File: src/rtl/rot_display_pkg.sv
// Shared defaults and types for the rotational display read path.
package rot_display_pkg;

    localparam int DEF_ROTATIONAL_RES = 1024;
    localparam int DEF_DISPLAY_RADIUS = 32;
    localparam int DEF_DISPLAY_HEIGHT = 64;

    typedef logic [$clog2(DEF_ROTATIONAL_RES)-1:0] theta_t;
    typedef logic [$clog2(DEF_DISPLAY_RADIUS)-1:0] radius_t;

    typedef enum logic [1:0] {
        IDLE,
        REQUEST,
        SHIFT,
        LATCH
    } scanner_state_t;

endpackage

File: src/rtl/led_shift_serializer.sv
// Two-lane parallel-load shift register with divided shift clock, MSB first.
module led_shift_serializer #(
    parameter int DISPLAY_HEIGHT = 64,
    parameter int SCLK_DIV       = 4
) (
    input  logic                      clk,
    input  logic                      rst_n,
    input  logic                      load,
    input  logic [DISPLAY_HEIGHT-1:0] col0_in,
    input  logic [DISPLAY_HEIGHT-1:0] col1_in,
    output logic [1:0]                sdata,
    output logic                      sclk,
    output logic                      done
);
    localparam int DW = $clog2(SCLK_DIV + 1);
    localparam int BW = $clog2(DISPLAY_HEIGHT + 1);

    logic [DISPLAY_HEIGHT-1:0] sh0_q, sh0_d, sh1_q, sh1_d;
    logic                      active_q, active_d;
    logic                      sclk_q, sclk_d;
    logic [DW-1:0]             div_q, div_d;
    logic [BW-1:0]             bit_q, bit_d;

    always_comb begin
        sh0_d    = sh0_q;
        sh1_d    = sh1_q;
        active_d = active_q;
        sclk_d   = sclk_q;
        div_d    = div_q;
        bit_d    = bit_q;
        done     = 1'b0;
        if (load) begin
            sh0_d    = col0_in;
            sh1_d    = col1_in;
            active_d = 1'b1;
            sclk_d   = 1'b0;
            div_d    = '0;
            bit_d    = '0;
        end else if (active_q) begin
            if (div_q == DW'(SCLK_DIV - 1)) begin
                div_d = '0;
                if (!sclk_q) begin
                    sclk_d = 1'b1;
                end else begin
                    // Falling sclk is the only point where the data lanes advance.
                    sclk_d = 1'b0;
                    if (bit_q == BW'(DISPLAY_HEIGHT - 1)) begin
                        active_d = 1'b0;
                        done     = 1'b1;
                    end else begin
                        bit_d = bit_q + BW'(1);
                        sh0_d = sh0_q << 1;
                        sh1_d = sh1_q << 1;
                    end
                end
            end else begin
                div_d = div_q + DW'(1);
            end
        end
    end

    always_ff @(posedge clk or negedge rst_n) begin
        if (!rst_n) begin
            sh0_q    <= '0;
            sh1_q    <= '0;
            active_q <= 1'b0;
            sclk_q   <= 1'b0;
            div_q    <= '0;
            bit_q    <= '0;
        end else begin
            sh0_q    <= sh0_d;
            sh1_q    <= sh1_d;
            active_q <= active_d;
            sclk_q   <= sclk_d;
            div_q    <= div_d;
            bit_q    <= bit_d;
        end
    end

    assign sdata = active_q ? {sh1_q[DISPLAY_HEIGHT-1], sh0_q[DISPLAY_HEIGHT-1]} : 2'b00;
    assign sclk  = sclk_q;

endmodule

File: src/rtl/rot_column_scanner.sv
// Per-angle column fetch from the frame buffer and serial drive of both LED arms.
module rot_column_scanner
    import rot_display_pkg::*;
#(
    parameter int ROTATIONAL_RES = DEF_ROTATIONAL_RES,
    parameter int DISPLAY_RADIUS = DEF_DISPLAY_RADIUS,
    parameter int DISPLAY_HEIGHT = DEF_DISPLAY_HEIGHT,
    parameter int READ_LATENCY   = 2,
    parameter int SCLK_DIV       = 4
) (
    input  logic                                clk_in,
    input  logic                                rst_in,
    input  logic [$clog2(ROTATIONAL_RES)-1:0]   theta_in,
    input  logic                                theta_valid,
    input  logic                                buf_busy,
    input  logic [2*DISPLAY_HEIGHT-1:0]         columns_in,
    input  logic [2*$clog2(DISPLAY_RADIUS)-1:0] radii_in,
    output logic [$clog2(ROTATIONAL_RES)-1:0]   theta_read,
    output logic [1:0]                          sdata_out,
    output logic                                sclk_out,
    output logic                                latch_out,
    output logic [2*$clog2(DISPLAY_RADIUS)-1:0] radii_out,
    output logic                                frame_done,
    output logic                                overrun
);
    localparam int TW = $clog2(ROTATIONAL_RES);
    localparam int RW = $clog2(DISPLAY_RADIUS);
    localparam int CW = (READ_LATENCY > 0) ? $clog2(READ_LATENCY + 1) : 1;
    localparam int LW = $clog2(SCLK_DIV + 1);

    scanner_state_t  state_q, state_d;
    logic [TW-1:0]   theta_read_q, theta_read_d;
    logic [TW-1:0]   pend_theta_q, pend_theta_d;
    logic            pending_q, pending_d;
    logic            overrun_q, overrun_d;
    logic [CW-1:0]   req_cnt_q, req_cnt_d;
    logic [LW-1:0]   latch_cnt_q, latch_cnt_d;
    logic            latch_q, latch_d;
    logic            frame_done_q, frame_done_d;
    logic [2*RW-1:0] cap_radii_q, cap_radii_d;
    logic [2*RW-1:0] radii_out_q, radii_out_d;
    logic            ser_load;
    logic            ser_done;

    always_comb begin
        state_d      = state_q;
        theta_read_d = theta_read_q;
        pend_theta_d = pend_theta_q;
        pending_d    = pending_q;
        overrun_d    = overrun_q;
        req_cnt_d    = req_cnt_q;
        latch_cnt_d  = latch_cnt_q;
        latch_d      = latch_q;
        frame_done_d = 1'b0;
        cap_radii_d  = cap_radii_q;
        radii_out_d  = radii_out_q;
        ser_load     = 1'b0;

        if (theta_valid && state_q != IDLE) begin
            pending_d    = 1'b1;
            pend_theta_d = theta_in;
            if (pending_q) overrun_d = 1'b1;
        end

        case (state_q)
            IDLE: begin
                if (pending_q) begin
                    theta_read_d = pend_theta_q;
                    pending_d    = 1'b0;
                    req_cnt_d    = '0;
                    state_d      = REQUEST;
                    // A new angle arriving while the old one is consumed displaces nothing
                    // useful yet, but the older request was still late: flag it.
                    if (theta_valid) begin
                        pending_d    = 1'b1;
                        pend_theta_d = theta_in;
                        overrun_d    = 1'b1;
                    end
                end else if (theta_valid) begin
                    theta_read_d = theta_in;
                    req_cnt_d    = '0;
                    state_d      = REQUEST;
                end
            end
            REQUEST: begin
                if (buf_busy) begin
                    req_cnt_d = '0;
                end else if (req_cnt_q == CW'(READ_LATENCY)) begin
                    ser_load    = 1'b1;
                    cap_radii_d = radii_in;
                    state_d     = SHIFT;
                end else begin
                    req_cnt_d = req_cnt_q + CW'(1);
                end
            end
            SHIFT: begin
                if (ser_done) begin
                    state_d     = LATCH;
                    latch_d     = 1'b1;
                    latch_cnt_d = '0;
                    radii_out_d = cap_radii_q;
                end
            end
            LATCH: begin
                // frame_done rises together with the return to IDLE, so a queued angle
                // starts on the cycle right after the pulse.
                if (latch_cnt_q == LW'(SCLK_DIV - 1)) begin
                    latch_d      = 1'b0;
                    frame_done_d = 1'b1;
                    state_d      = IDLE;
                end else begin
                    latch_cnt_d = latch_cnt_q + LW'(1);
                end
            end
            default: state_d = IDLE;
        endcase
    end

    always_ff @(posedge clk_in or negedge rst_in) begin
        if (!rst_in) begin
            state_q      <= IDLE;
            theta_read_q <= '0;
            pend_theta_q <= '0;
            pending_q    <= 1'b0;
            overrun_q    <= 1'b0;
            req_cnt_q    <= '0;
            latch_cnt_q  <= '0;
            latch_q      <= 1'b0;
            frame_done_q <= 1'b0;
            cap_radii_q  <= '0;
            radii_out_q  <= '0;
        end else begin
            state_q      <= state_d;
            theta_read_q <= theta_read_d;
            pend_theta_q <= pend_theta_d;
            pending_q    <= pending_d;
            overrun_q    <= overrun_d;
            req_cnt_q    <= req_cnt_d;
            latch_cnt_q  <= latch_cnt_d;
            latch_q      <= latch_d;
            frame_done_q <= frame_done_d;
            cap_radii_q  <= cap_radii_d;
            radii_out_q  <= radii_out_d;
        end
    end

    led_shift_serializer #(
        .DISPLAY_HEIGHT(DISPLAY_HEIGHT),
        .SCLK_DIV      (SCLK_DIV)
    ) u_serializer (
        .clk    (clk_in),
        .rst_n  (rst_in),
        .load   (ser_load),
        .col0_in(columns_in[DISPLAY_HEIGHT-1:0]),
        .col1_in(columns_in[2*DISPLAY_HEIGHT-1:DISPLAY_HEIGHT]),
        .sdata  (sdata_out),
        .sclk   (sclk_out),
        .done   (ser_done)
    );

    assign theta_read = theta_read_q;
    assign latch_out  = latch_q;
    assign radii_out  = radii_out_q;
    assign frame_done = frame_done_q;
    assign overrun    = overrun_q;

endmodule

File: config.mk
export PLATFORM = asap7
export DESIGN_NAME = rot_column_scanner
export DESIGN_NICKNAME = d
export VERILOG_FILES = /design/src/rtl/rot_display_pkg.sv /design/src/rtl/led_shift_serializer.sv /design/src/rtl/rot_column_scanner.sv
export SDC_FILE = /design/constraint.sdc
export NUM_CORES = 1
export LEC_CHECK = 0
export BUFFER_PORTS_ARGS = -buffer_cell BUFx2_ASAP7_75t_R
export CORE_MARGIN = 2.5
export CORE_UTILIZATION = 57
export CORNER = BC
export DETAILED_ROUTE_END_ITERATION = 8
export PLACE_DENSITY = 0.87
export SYNTH_ARGS = -nofsm -noshare
export SYNTH_HDL_FRONTEND = slang
export SYNTH_SLANG_ARGS = --single-unit
File: constraint.sdc
# times in ps, capacitances in fF
create_clock -name clk_in -period 310 [get_ports clk_in]
set_clock_uncertainty 5 [all_clocks]
set_input_delay 46.5 -clock clk_in [delete_from_list [all_inputs] [get_ports clk_in]]
set_output_delay 46.5 -clock clk_in [all_outputs]
set_load 10 [all_outputs]
==> summary.md, run 1 <==
| Metric | Value |
|---|---|
| Result of the run | `complete, but fails checks` |
| Violations in the final reports | `hold timing` |
| Yosys cell types | `30` |
| Initial core utilization | `58.2%` |
| Dominant combinational cell family by area after synthesis | `compound AO/OA/AOI/OAI gates` |
| Switching portion of total power | `35.4%` |
| Power per cell area | `23400 nW/um^2` |
| Post-detailed-route DRC marker count | `0` |
| Buffers from clock root to sink, at most | `2` |
| Routed wirelength normalized by instance count | `2.27 um` |
| Total leakage power | `0.0705 uW` |
| Drt pass-1 iters | `4` |
| Final setup violation count | `0` |
| Detailed-route wire length | `3.09 mm` |
| RSZ-0062 raised after global routing | `no` |
| Number of global-route vias before repair | `9037` |
| Wire length of the first global-routing pass | `4.78 mm` |
| Worst-path cell with the longest stage delay | `DFFASRHQNx1` |
| Number of core rows | `54` |
| Detailed router's first-iteration violation count | `413` |
| Most frequent cells in the layout | `337 x BUFx2, 191 x DFFASRHQNx1, 191 x TIEHIx1` |
| Area leader, netlist | `DFFASRHQNx1` |
| Clock buffers created by TritonCTS | `17` |
| Internal power | `2480 uW` |
| Antenna fix cells | `0` |
| Number of instances in the synthesized netlist | `732` |
| Yosys warning total | `1` |
| Core area | `215 um^2` |
| Switching Power | `1360 uW` |
| Setup crit start kind | `flip-flop` |
| Buf/Inv on CP | `1` |
| Post-CTS Setup Repair Bufs | `0` |
| Cell chosen for the clock root | `BUFx4` |
| Final weighted congestion of routability-driven global placement | `0.563` |
| Count of instances resized after the clock tree is built | `0` |
| Final setup TNS | `0 ps` |
| Height of the die | `19.8 um` |
| Final Hold Fails | `1` |
| Biggest area contributors in the synthesized netlist | `DFFASRHQNx1 58%, AO222x2 18%, INVx1 5.9%` |
| CTS tree | `built` |
| Compound-Gate Fraction of Synth Area | `23.9%` |
| Share of the synthesized area in the top cell type | `57.8%` |
| Clock share of power | `19.0%` |
| Number of buffer cells added on primary ports | `177` |
| Fraction of the mapped netlist area in adder cells | `0.105%` |
| Remaining Overflow, GRT | `0` |
| Cell area after synthesis | `125 um^2` |
| Arrival time of the worst setup path | `331 ps` |
| Hold Crit Class | `input port to async pin` |
| Remaining number of nets flagged by the antenna check after routing | `0` |
| Slew @ Worst Pin | `146 ps` |
| Most common cell after layout, fill and taps aside | `BUFx2` |
| Slew Viols, Final | `0` |
| Vias post-DR | `9610` |
| FMAX | `3570 MHz` |
| Maximum fanout count along the critical path | `54` |
| Simple-gate area share of the yosys netlist | `7.95%` |
| Overall fraction of global-route tracks in use | `9.43%` |
| Fraction of the cycle the final worst path needs | `90.5%` |
| Cell area after layout | `164 um^2` |
| Worst setup path class | `flip-flop to flip-flop` |
| Final worst path period need | `280 ps` |
| Layout area overhead | `31.2%` |
| Layout cell share with drive strength beyond 1 | `43.8%` |
| Ports placed on the boundary | `178` |
| Clk slew on worst S/H paths | `16 ps` |
| Die Outline Area | `393 um^2` |
| Nets | `1390` |
| Kind of cell adding the most delay to the critical path | `compound AO/OA/AOI/OAI gates` |
| Max-Cap Viols | `0` |
| Per-cell via count in the routed design | `7.08` |
| Worst slew margin relative to its limit | `54.3%` |
| Number of clock sinks | `191` |
| Maximum level of the CTS H-tree | `4` |
| Share of total power in sequential cells | `37.7%` |
| Peak VDD IR | `8.16 mV` |
| Largest net degree at the start of global routing | `80` |
| Flip-flop and latch count after synthesis | `191` |
| Data required time of the critical path | `360 ps` |
| Later-pin clock latency in the skew report | `64 ps` |
| HPWL after DPL | `2.06 mm` |
| Area share of xor/xnor cells in the synthesized design | `0.256%` |
| Type of element capturing the critical path | `flip-flop` |
| Mean area per synthesized cell | `0.171 um^2` |
| Worst hold slack | `-1.22 ps` |
| Comb pwr share | `43.3%` |
| Critical-path cell list | `OR5x1, OA21x2, BUFx24, AO222x2` |
| Total placed instance area | `147 um^2` |
| Share of synthesized area occupied by flip-flops and latches | `57.8%` |
| Peak per-stage delay on the critical path | `62 ps` |
| Die Span X | `19.8 um` |
state kept, by name (all words and copies together) (netlist names):
signal,count
pend_theta_q,10
state_q,2
u_serializer.div_q,3
u_serializer.active_q,1
theta_read,10
frame_done,1
u_serializer.bit_q,7
latch_out,1
latch_cnt_q,3
u_serializer.sh0_q,64
u_serializer.sclk,1
req_cnt_q,2
pending_q,1
overrun,1
u_serializer.sh1_q,64
radii_out,10
cap_radii_q,10
cell usage after synthesis:
cell type      n
TIEHIx1        1
NAND2x1       13
AO32x1         3
AO22x1         2
AOI211x1       2
BUFx3          1
AND3x2         1
AND2x2         7
OR4x1          3
OA21x2        13
BUFx2         53
AND3x1        14
AO21x1        36
OR2x2          3
OAI21x1        2
INVx1        170
OA211x2        2
OR3x1          9
AND4x1         2
AND5x1        13
NOR3x1         1
AO31x2         3
AO222x2      126
XOR2x2         2
DFFASRHQNx1  191
AOI21x1       11
BUFx6f         7
NOR2x1        35
MAJx2          1
OR5x1          5
cell families after synthesis:
group	after synthesis
XOR/XNOR	2
AND/OR/NAND/NOR	106
adder cells (fa/ha/maj)	1
flip-flops	191
AO/OA/AOI/OAI	200
other	1
buffers and inverters	231
repair_timing:
| action | 4_1_cts | 5_1_grt |
|---|---|---|
| endpoints found under the hold margin | 170 | 0 |
| hold buffers | 159 | 0 |
| setup endpoints to repair | 0 | 0 |
per-layer routing:
metal	GRT usage, %	wire length (um)	vias up
M5	3.43	183	0
M1	-	-	3478
M2	20.3	958	5214
M6	0	0	0
M4	3.67	446	117
M7	0	0	-
M3	18.9	1500	801
path summary, 6_finish.rpt:
kind,from,endpoint,slack (ps),cells after the start
setup / recovery,u_serializer.active_q$_DFF_PN0_,u_serializer.sh0_q[61]$_DFFE_PN0P_,30,4
hold / removal,rst_in,u_serializer.sh1_q[43]$_DFFE_PN0P_,-1,2
setup reg to reg,u_serializer.active_q$_DFF_PN0_,u_serializer.sh0_q[61]$_DFFE_PN0P_,30,4
hold reg to reg,radii_out[7]$_DFFE_PN0P_,radii_out[7]$_DFFE_PN0P_,35,1
max in group asynchronous,rst_in,u_serializer.bit_q[4]$_DFFE_PN0P_,186,3
min in group clk_in,columns_in[0],u_serializer.sh0_q[0]$_DFFE_PN0P_,3,3
stage by stage:
stage / total power, uW / setup WS, ps / hold slack (ps) / util (%) / instances
3_5_place_dp: 3050 / 48.4 / 34.7 / 68.5 / 1168
6_report: 3840 / 29.6 / -1.22 / 76.4 / 1358
5_1_grt: 3950 / 32.3 / 0.590 / 76.4 / 1358
3_3_place_gp: 3030 / 53.8 / 33.9 / 68.5 / 1168
2_1_floorplan: 2860 / 76.2 / 24.6 / - / 922
4_1_cts: 3820 / 47.0 / 0.0563 / 76.4 / 1358
final cells by class:
cell class                      instances  area (um^2)
Clock inverter                         10         1.34
Fill cell                             850         50.7
Timing Repair Buffer                  358         27.0
Clock buffer                           21         3.98
Multi-Input combinational cell        309         40.5
Tie cell                              191         8.35
Tap cell                              108         3.15
Sequential cell                       191         72.4
Inverter                              170         7.44
power by group through the flow:
stage / combinational (uW) / sequential [uW] / clock [uW]
floorplan: 1420 / 1440 / 0
global placement: 1570 / 1460 / 0
finish: 1660 / 1450 / 732
CTS: 1640 / 1450 / 736
detailed placement: 1590 / 1460 / 0
global route: 1720 / 1460 / 760
Power figures use the tool's default switching activity.
==> run 2, diff against run 1 <==
- CORE_ASPECT_RATIO: unset -> 1.75
==> summary.md, run 2 (synthesized netlist as in run 1, its figures left out) <==
| Metric | Value |
|---|---|
| Critical path launch point | `u_serializer.bit_q[0]$_DFFE_PN0P_` |
| Die Outline Area | `399 um^2` |
| Wire length of the first global-routing pass | `5.01 mm` |
| Maximum level of the CTS H-tree | `4` |
| Data required time of the critical path | `363 ps` |
| Max-Cap Viols | `0` |
| Ports placed on the boundary | `178` |
| FMAX | `3510 MHz` |
| Routed wirelength normalized by instance count | `2.37 um` |
| Most Used Layer, Global Route | `M3` |
| Later-pin clock latency in the skew report | `68 ps` |
| Antenna fix cells | `0` |
| Switching Power | `1410 uW` |
| Endpoint of the most critical setup path | `u_serializer.sh0_q[36]$_DFFE_PN0P_` |
| Worst setup path class | `flip-flop to flip-flop` |
| Final design utilization | `79.6%` |
| Slew Viols, Final | `0` |
| HPWL after DPL | `2.17 mm` |
| Slew @ Worst Pin | `158 ps` |
| Clk slew on worst S/H paths | `15 ps` |
| Type of element capturing the critical path | `flip-flop` |
| Die Span X | `16.2 um` |
| Layout cell share with drive strength beyond 1 | `46.3%` |
| Hold_sp | `columns_in[48]` |
| Switching portion of total power | `35.5%` |
| Initial core utilization | `58.7%` |
| Share of total power in sequential cells | `36.7%` |
| Clock share of power | `20.1%` |
| RSZ-0062 raised after global routing | `no` |
| Buffers from clock root to sink, at most | `2` |
| Overall fraction of global-route tracks in use | `9.77%` |
| Global-route track usage on M2 | `19.0%` |
| Core area | `213 um^2` |
| Result of the run | `completed` |
| Comb pwr share | `43.2%` |
| Per-cell via count in the routed design | `7.09` |
| Height of the die | `24.6 um` |
| Number of buffer cells added on primary ports | `177` |
| R2r setup slk | `25 ps` |
| Nets | `1446` |
| Setup crit start kind | `flip-flop` |
| Worst slew margin relative to its limit | `50.7%` |
| Number of clock sinks | `191` |
| Total leakage power | `0.0736 uW` |
| Drt pass-1 iters | `4` |
| Final worst path period need | `285 ps` |
| Peak VDD IR | `13.0 mV` |
| Detailed-route wire length | `3.44 mm` |
| Most frequent cells in the layout | `388 x BUFx2, 191 x DFFASRHQNx1, 191 x TIEHIx1` |
| Hold Crit Class | `input port to flip-flop` |
| Maximum fanout count along the critical path | `50` |
| Post-detailed-route DRC marker count | `0` |
| Number of global-route vias before repair | `9359` |
| Cell chosen for the clock root | `BUFx4` |
| Most common cell after layout, fill and taps aside | `BUFx2` |
| Largest net degree at the start of global routing | `63` |
| Detailed router's first-iteration violation count | `320` |
| Power per cell area | `23300 nW/um^2` |
| Post-CTS Setup Repair Bufs | `0` |
| Vias post-DR | `10300` |
| CTS tree | `built` |
| Remaining number of nets flagged by the antenna check after routing | `0` |
| Launch point of the worst reg-to-reg path | `u_serializer.bit_q[0]$_DFFE_PN0P_` |
| Arrival time of the worst setup path | `337 ps` |
| Remaining Overflow, GRT | `0` |
| Top flop regs | `u_serializer.sh0_q (64), u_serializer.sh1_q (64)` |
| Final Hold Fails | `0` |
| Clock buffers created by TritonCTS | `17` |
| Total placed instance area | `149 um^2` |
| Fraction of the cycle the final worst path needs | `91.8%` |
| End of the worst register-to-register path | `u_serializer.sh0_q[36]$_DFFE_PN0P_` |
| M3 Usage GRT | `20.1%` |
| M4 track demand over resource | `4.04%` |
| Final setup TNS | `0 ps` |
| Internal power | `2550 uW` |
| Final setup violation count | `0` |
| Count of instances resized after the clock tree is built | `0` |
| Cell area after layout | `170 um^2` |
| Final weighted congestion of routability-driven global placement | `0.552` |
| Number of hold-repair buffers added at the cts stage | `169` |
| Layout area overhead | `35.5%` |
| Number of core rows | `71` |
| Number of cell instances on the worst register-to-register path | `5` |
## run 2: cell count changes in the layout (fill, tap and decap cells not counted), sizes merged
cell and change:
CKINVDC -1, BUF +59, INV -1
## run 2: worst min-delay path by stage
stage	endpoint	cells past startpoint	slack, ps
floorplan	cap_radii_q[0]$_DFFE_PN0P_	0	25
global placement	latch_out$_DFFE_PN0P_	1	33
detailed placement	latch_out$_DFFE_PN0P_	1	34
CTS	u_serializer.sh1_q[0]$_DFFE_PN0P_	3	0.2
global route	u_serializer.sh0_q[45]$_DFFE_PN0P_	3	0.1
finish	u_serializer.sh0_q[48]$_DFFE_PN0P_	3	4
## run 2: cell type report
type | instances | area (um^2)
clock inverters | 8 | 0.977
fillers | 753 | 43.6
repair buffers | 414 | 31.2
flip-flops and latches | 191 | 72.4
well taps | 142 | 4.14
clock buffers | 24 | 4.67
multi-input cells | 309 | 40.5
inverters | 170 | 7.44
tie cells | 191 | 8.35
## run 2: power groups by stage
stage	clock network [uW]	logic, uW	registers [uW]
finish	795	1710	1450
floorplan	0	1420	1440
global route	824	1760	1470
CTS	791	1660	1450
detailed placement	0	1610	1460
global placement	0	1580	1460
## run 2: metrics by stage
| step | setup slack [ps] | power (uW) | hold WS, ps | cells |
|---|---|---|---|---|
| floorplan | 76.2 | 2860 | 24.6 | 922 |
| global placement | 42.2 | 3030 | 33.2 | 1206 |
| detailed placement | 39.3 | 3070 | 33.8 | 1206 |
| CTS | 34.8 | 3900 | 0.245 | 1407 |
| global route | 19.1 | 4050 | 0.127 | 1449 |
| finish | 25.4 | 3960 | 3.68 | 1449 |
## run 2: per-layer routing
metal,wire length [um],vias to the layer above
M1,-,3591
M2,940,5471
M3,1780,1030
M4,494,175
M5,224,8
M6,0,2
M7,0,-
## run 2: worst max-delay path, stage by stage (launching register included)
cell	delay, ps
DFFASRHQNx1	54
OR3x1	34
OR5x1	54
AND3x2	31
BUFx3	44
AO222x2	42
==> run 3, diff against run 2 <==
- clock period: 310 -> 300 ps (I/O delays scaled with it)
==> summary.md, run 3 (synthesized netlist as in run 1, its figures left out) <==
| Metric | Value |
|---|---|
| Final setup TNS | `0 ps` |
| Post-detailed-route DRC marker count | `0` |
| Hold Crit Class | `input port to flip-flop` |
| Fillers | `743` |
| Maximum fanout count along the critical path | `80` |
| Height of the die | `24.6 um` |
| Detailed router's first-iteration violation count | `409` |
| RSZ-0062 raised after global routing | `no` |
| M4 wirelength from detailed routing | `454 um` |
| Result of the run | `completed` |
| Slew @ Worst Pin | `168 ps` |
| Nets | `1439` |
| Remaining Overflow, GRT | `0` |
| Antenna fix cells | `0` |
| Total leakage power | `0.0724 uW` |
| Final worst path period need | `275 ps` |
| Power per cell area | `23800 nW/um^2` |
| Worst setup path class | `flip-flop to flip-flop` |
| Setup slack after layout | `24.7 ps` |
| Die Span X | `16.2 um` |
| Worst hold slack | `3.49 ps` |
| Most frequent cells in the layout | `385 x BUFx2, 191 x DFFASRHQNx1, 191 x TIEHIx1` |
| M2 WL | `940 um` |
| Layout area overhead | `34.6%` |
| Later-pin clock latency in the skew report | `64 ps` |
| Max-Cap Viols | `0` |
| Final non-filler cell total | `1441` |
| Layout cell share with drive strength beyond 1 | `46.0%` |
| Number of global-route vias before repair | `9349` |
| Post-CTS Setup Repair Bufs | `0` |
| Buffers from clock root to sink, at most | `2` |
| Setup crit start kind | `flip-flop` |
| Wire length of the first global-routing pass | `5.00 mm` |
| Per-cell via count in the routed design | `7.09` |
| Number of core rows | `71` |
| Largest net degree at the start of global routing | `81` |
| Number of clock sinks | `191` |
| Routed wire length on M3 | `1.72 mm` |
| Final setup violation count | `0` |
| Routed wirelength normalized by instance count | `2.30 um` |
| CTS tree | `built` |
| Maximum level of the CTS H-tree | `4` |
| Peak VDD IR | `12.6 mV` |
| Fraction of the cycle the final worst path needs | `91.8%` |
| Pwr Total | `4010 uW` |
| Final weighted congestion of routability-driven global placement | `0.564` |
| Die Outline Area | `399 um^2` |
| Worst slew margin relative to its limit | `47.6%` |
| Number of hold-repair buffers added at the cts stage | `174` |
| Top flop regs | `u_serializer.sh0_q (64), u_serializer.sh1_q (64)` |
| Worst slack at placement | `39.9 ps` |
| Number of buffer cells added on primary ports | `177` |
| Core area | `213 um^2` |
| Final Hold Fails | `0` |
| Initial core utilization | `58.7%` |
| Data required time of the critical path | `352 ps` |
| Cell chosen for the clock root | `BUFx4` |
| Type of element capturing the critical path | `flip-flop` |
| FMAX | `3630 MHz` |
| HPWL after DPL | `2.14 mm` |
| Clock buffers created by TritonCTS | `17` |
| Clk slew on worst S/H paths | `15 ps` |
| Count of instances resized after the clock tree is built | `0` |
| Arrival time of the worst setup path | `328 ps` |
| Vias post-DR | `10200` |
| Remaining number of nets flagged by the antenna check after routing | `0` |
| Most common cell after layout, fill and taps aside | `BUFx2` |
| Ports placed on the boundary | `178` |
| Slew Viols, Final | `0` |
| Drt pass-1 iters | `4` |
| Count of placed standard cells including taps | `1203` |
| Detailed-route wire length | `3.32 mm` |
| Overall fraction of global-route tracks in use | `9.73%` |
## run 3: critical path, cell delays in order, from the launching register on
cell         delay [ps]
DFFASRHQNx1          61
OR5x1                59
OA21x2               36
BUFx6f               28
AO222x2              49
## run 3: per-stage QoR
step | cell area (um^2) | util, %
2_1_floorplan | 134 | -
4_1_cts | 166 | 77.9
3_3_place_gp | 148 | 69.6
3_5_place_dp | 148 | 69.6
5_1_grt | 168 | 79.0
6_report | 168 | 79.0
## run 3: metal layers
layer | vias up | part of all wire (%) | GRT usage, %
M4 | 142 | 14 | 3.44
M1 | 3576 | - | -
M7 | - | 0 | 0
M3 | 987 | 52 | 20.5
M5 | 0 | 6.0 | 4.35
M2 | 5514 | 28 | 19.3
M6 | 0 | 0 | 0
## run 3: area by class of cell
cell class / instances / area (um^2) / share of cell area, %
Inverter: 170 / 7.44 / 4.41
Clock buffer: 24 / 4.45 / 2.64
Tie cell: 191 / 8.35 / 4.96
Multi-Input combinational cell: 309 / 40.5 / 24.1
Timing Repair Buffer: 407 / 30.6 / 18.1
Sequential cell: 191 / 72.4 / 43.0
Tap cell: 142 / 4.14 / 2.46
Clock inverter: 7 / 0.612 / 0.363
## run 3: path summary, 6_finish.rpt
check	from	end	slack (ps)	cells past startpoint
min in group asynchronous	rst_in	u_serializer.sh0_q[34]$_DFFE_PN0P_	11	3
worst min-delay path	columns_in[11]	u_serializer.sh0_q[11]$_DFFE_PN0P_	3	3
worst max-delay path	u_serializer.active_q$_DFF_PN0_	u_serializer.sh1_q[25]$_DFFE_PN0P_	25	4
max in group asynchronous	rst_in	u_serializer.sh0_q[48]$_DFFE_PN0P_	183	4
worst min register to register	radii_out[8]$_DFFE_PN0P_	radii_out[8]$_DFFE_PN0P_	34	1
worst max register to register	u_serializer.active_q$_DFF_PN0_	u_serializer.sh1_q[25]$_DFFE_PN0P_	25	4
## run 3: where the power goes
| part | internal [uW] | switching [uW] |
|---|---|---|
| registers | 1330 | 165 |
| clock network | 420 | 351 |
| logic | 839 | 903 |
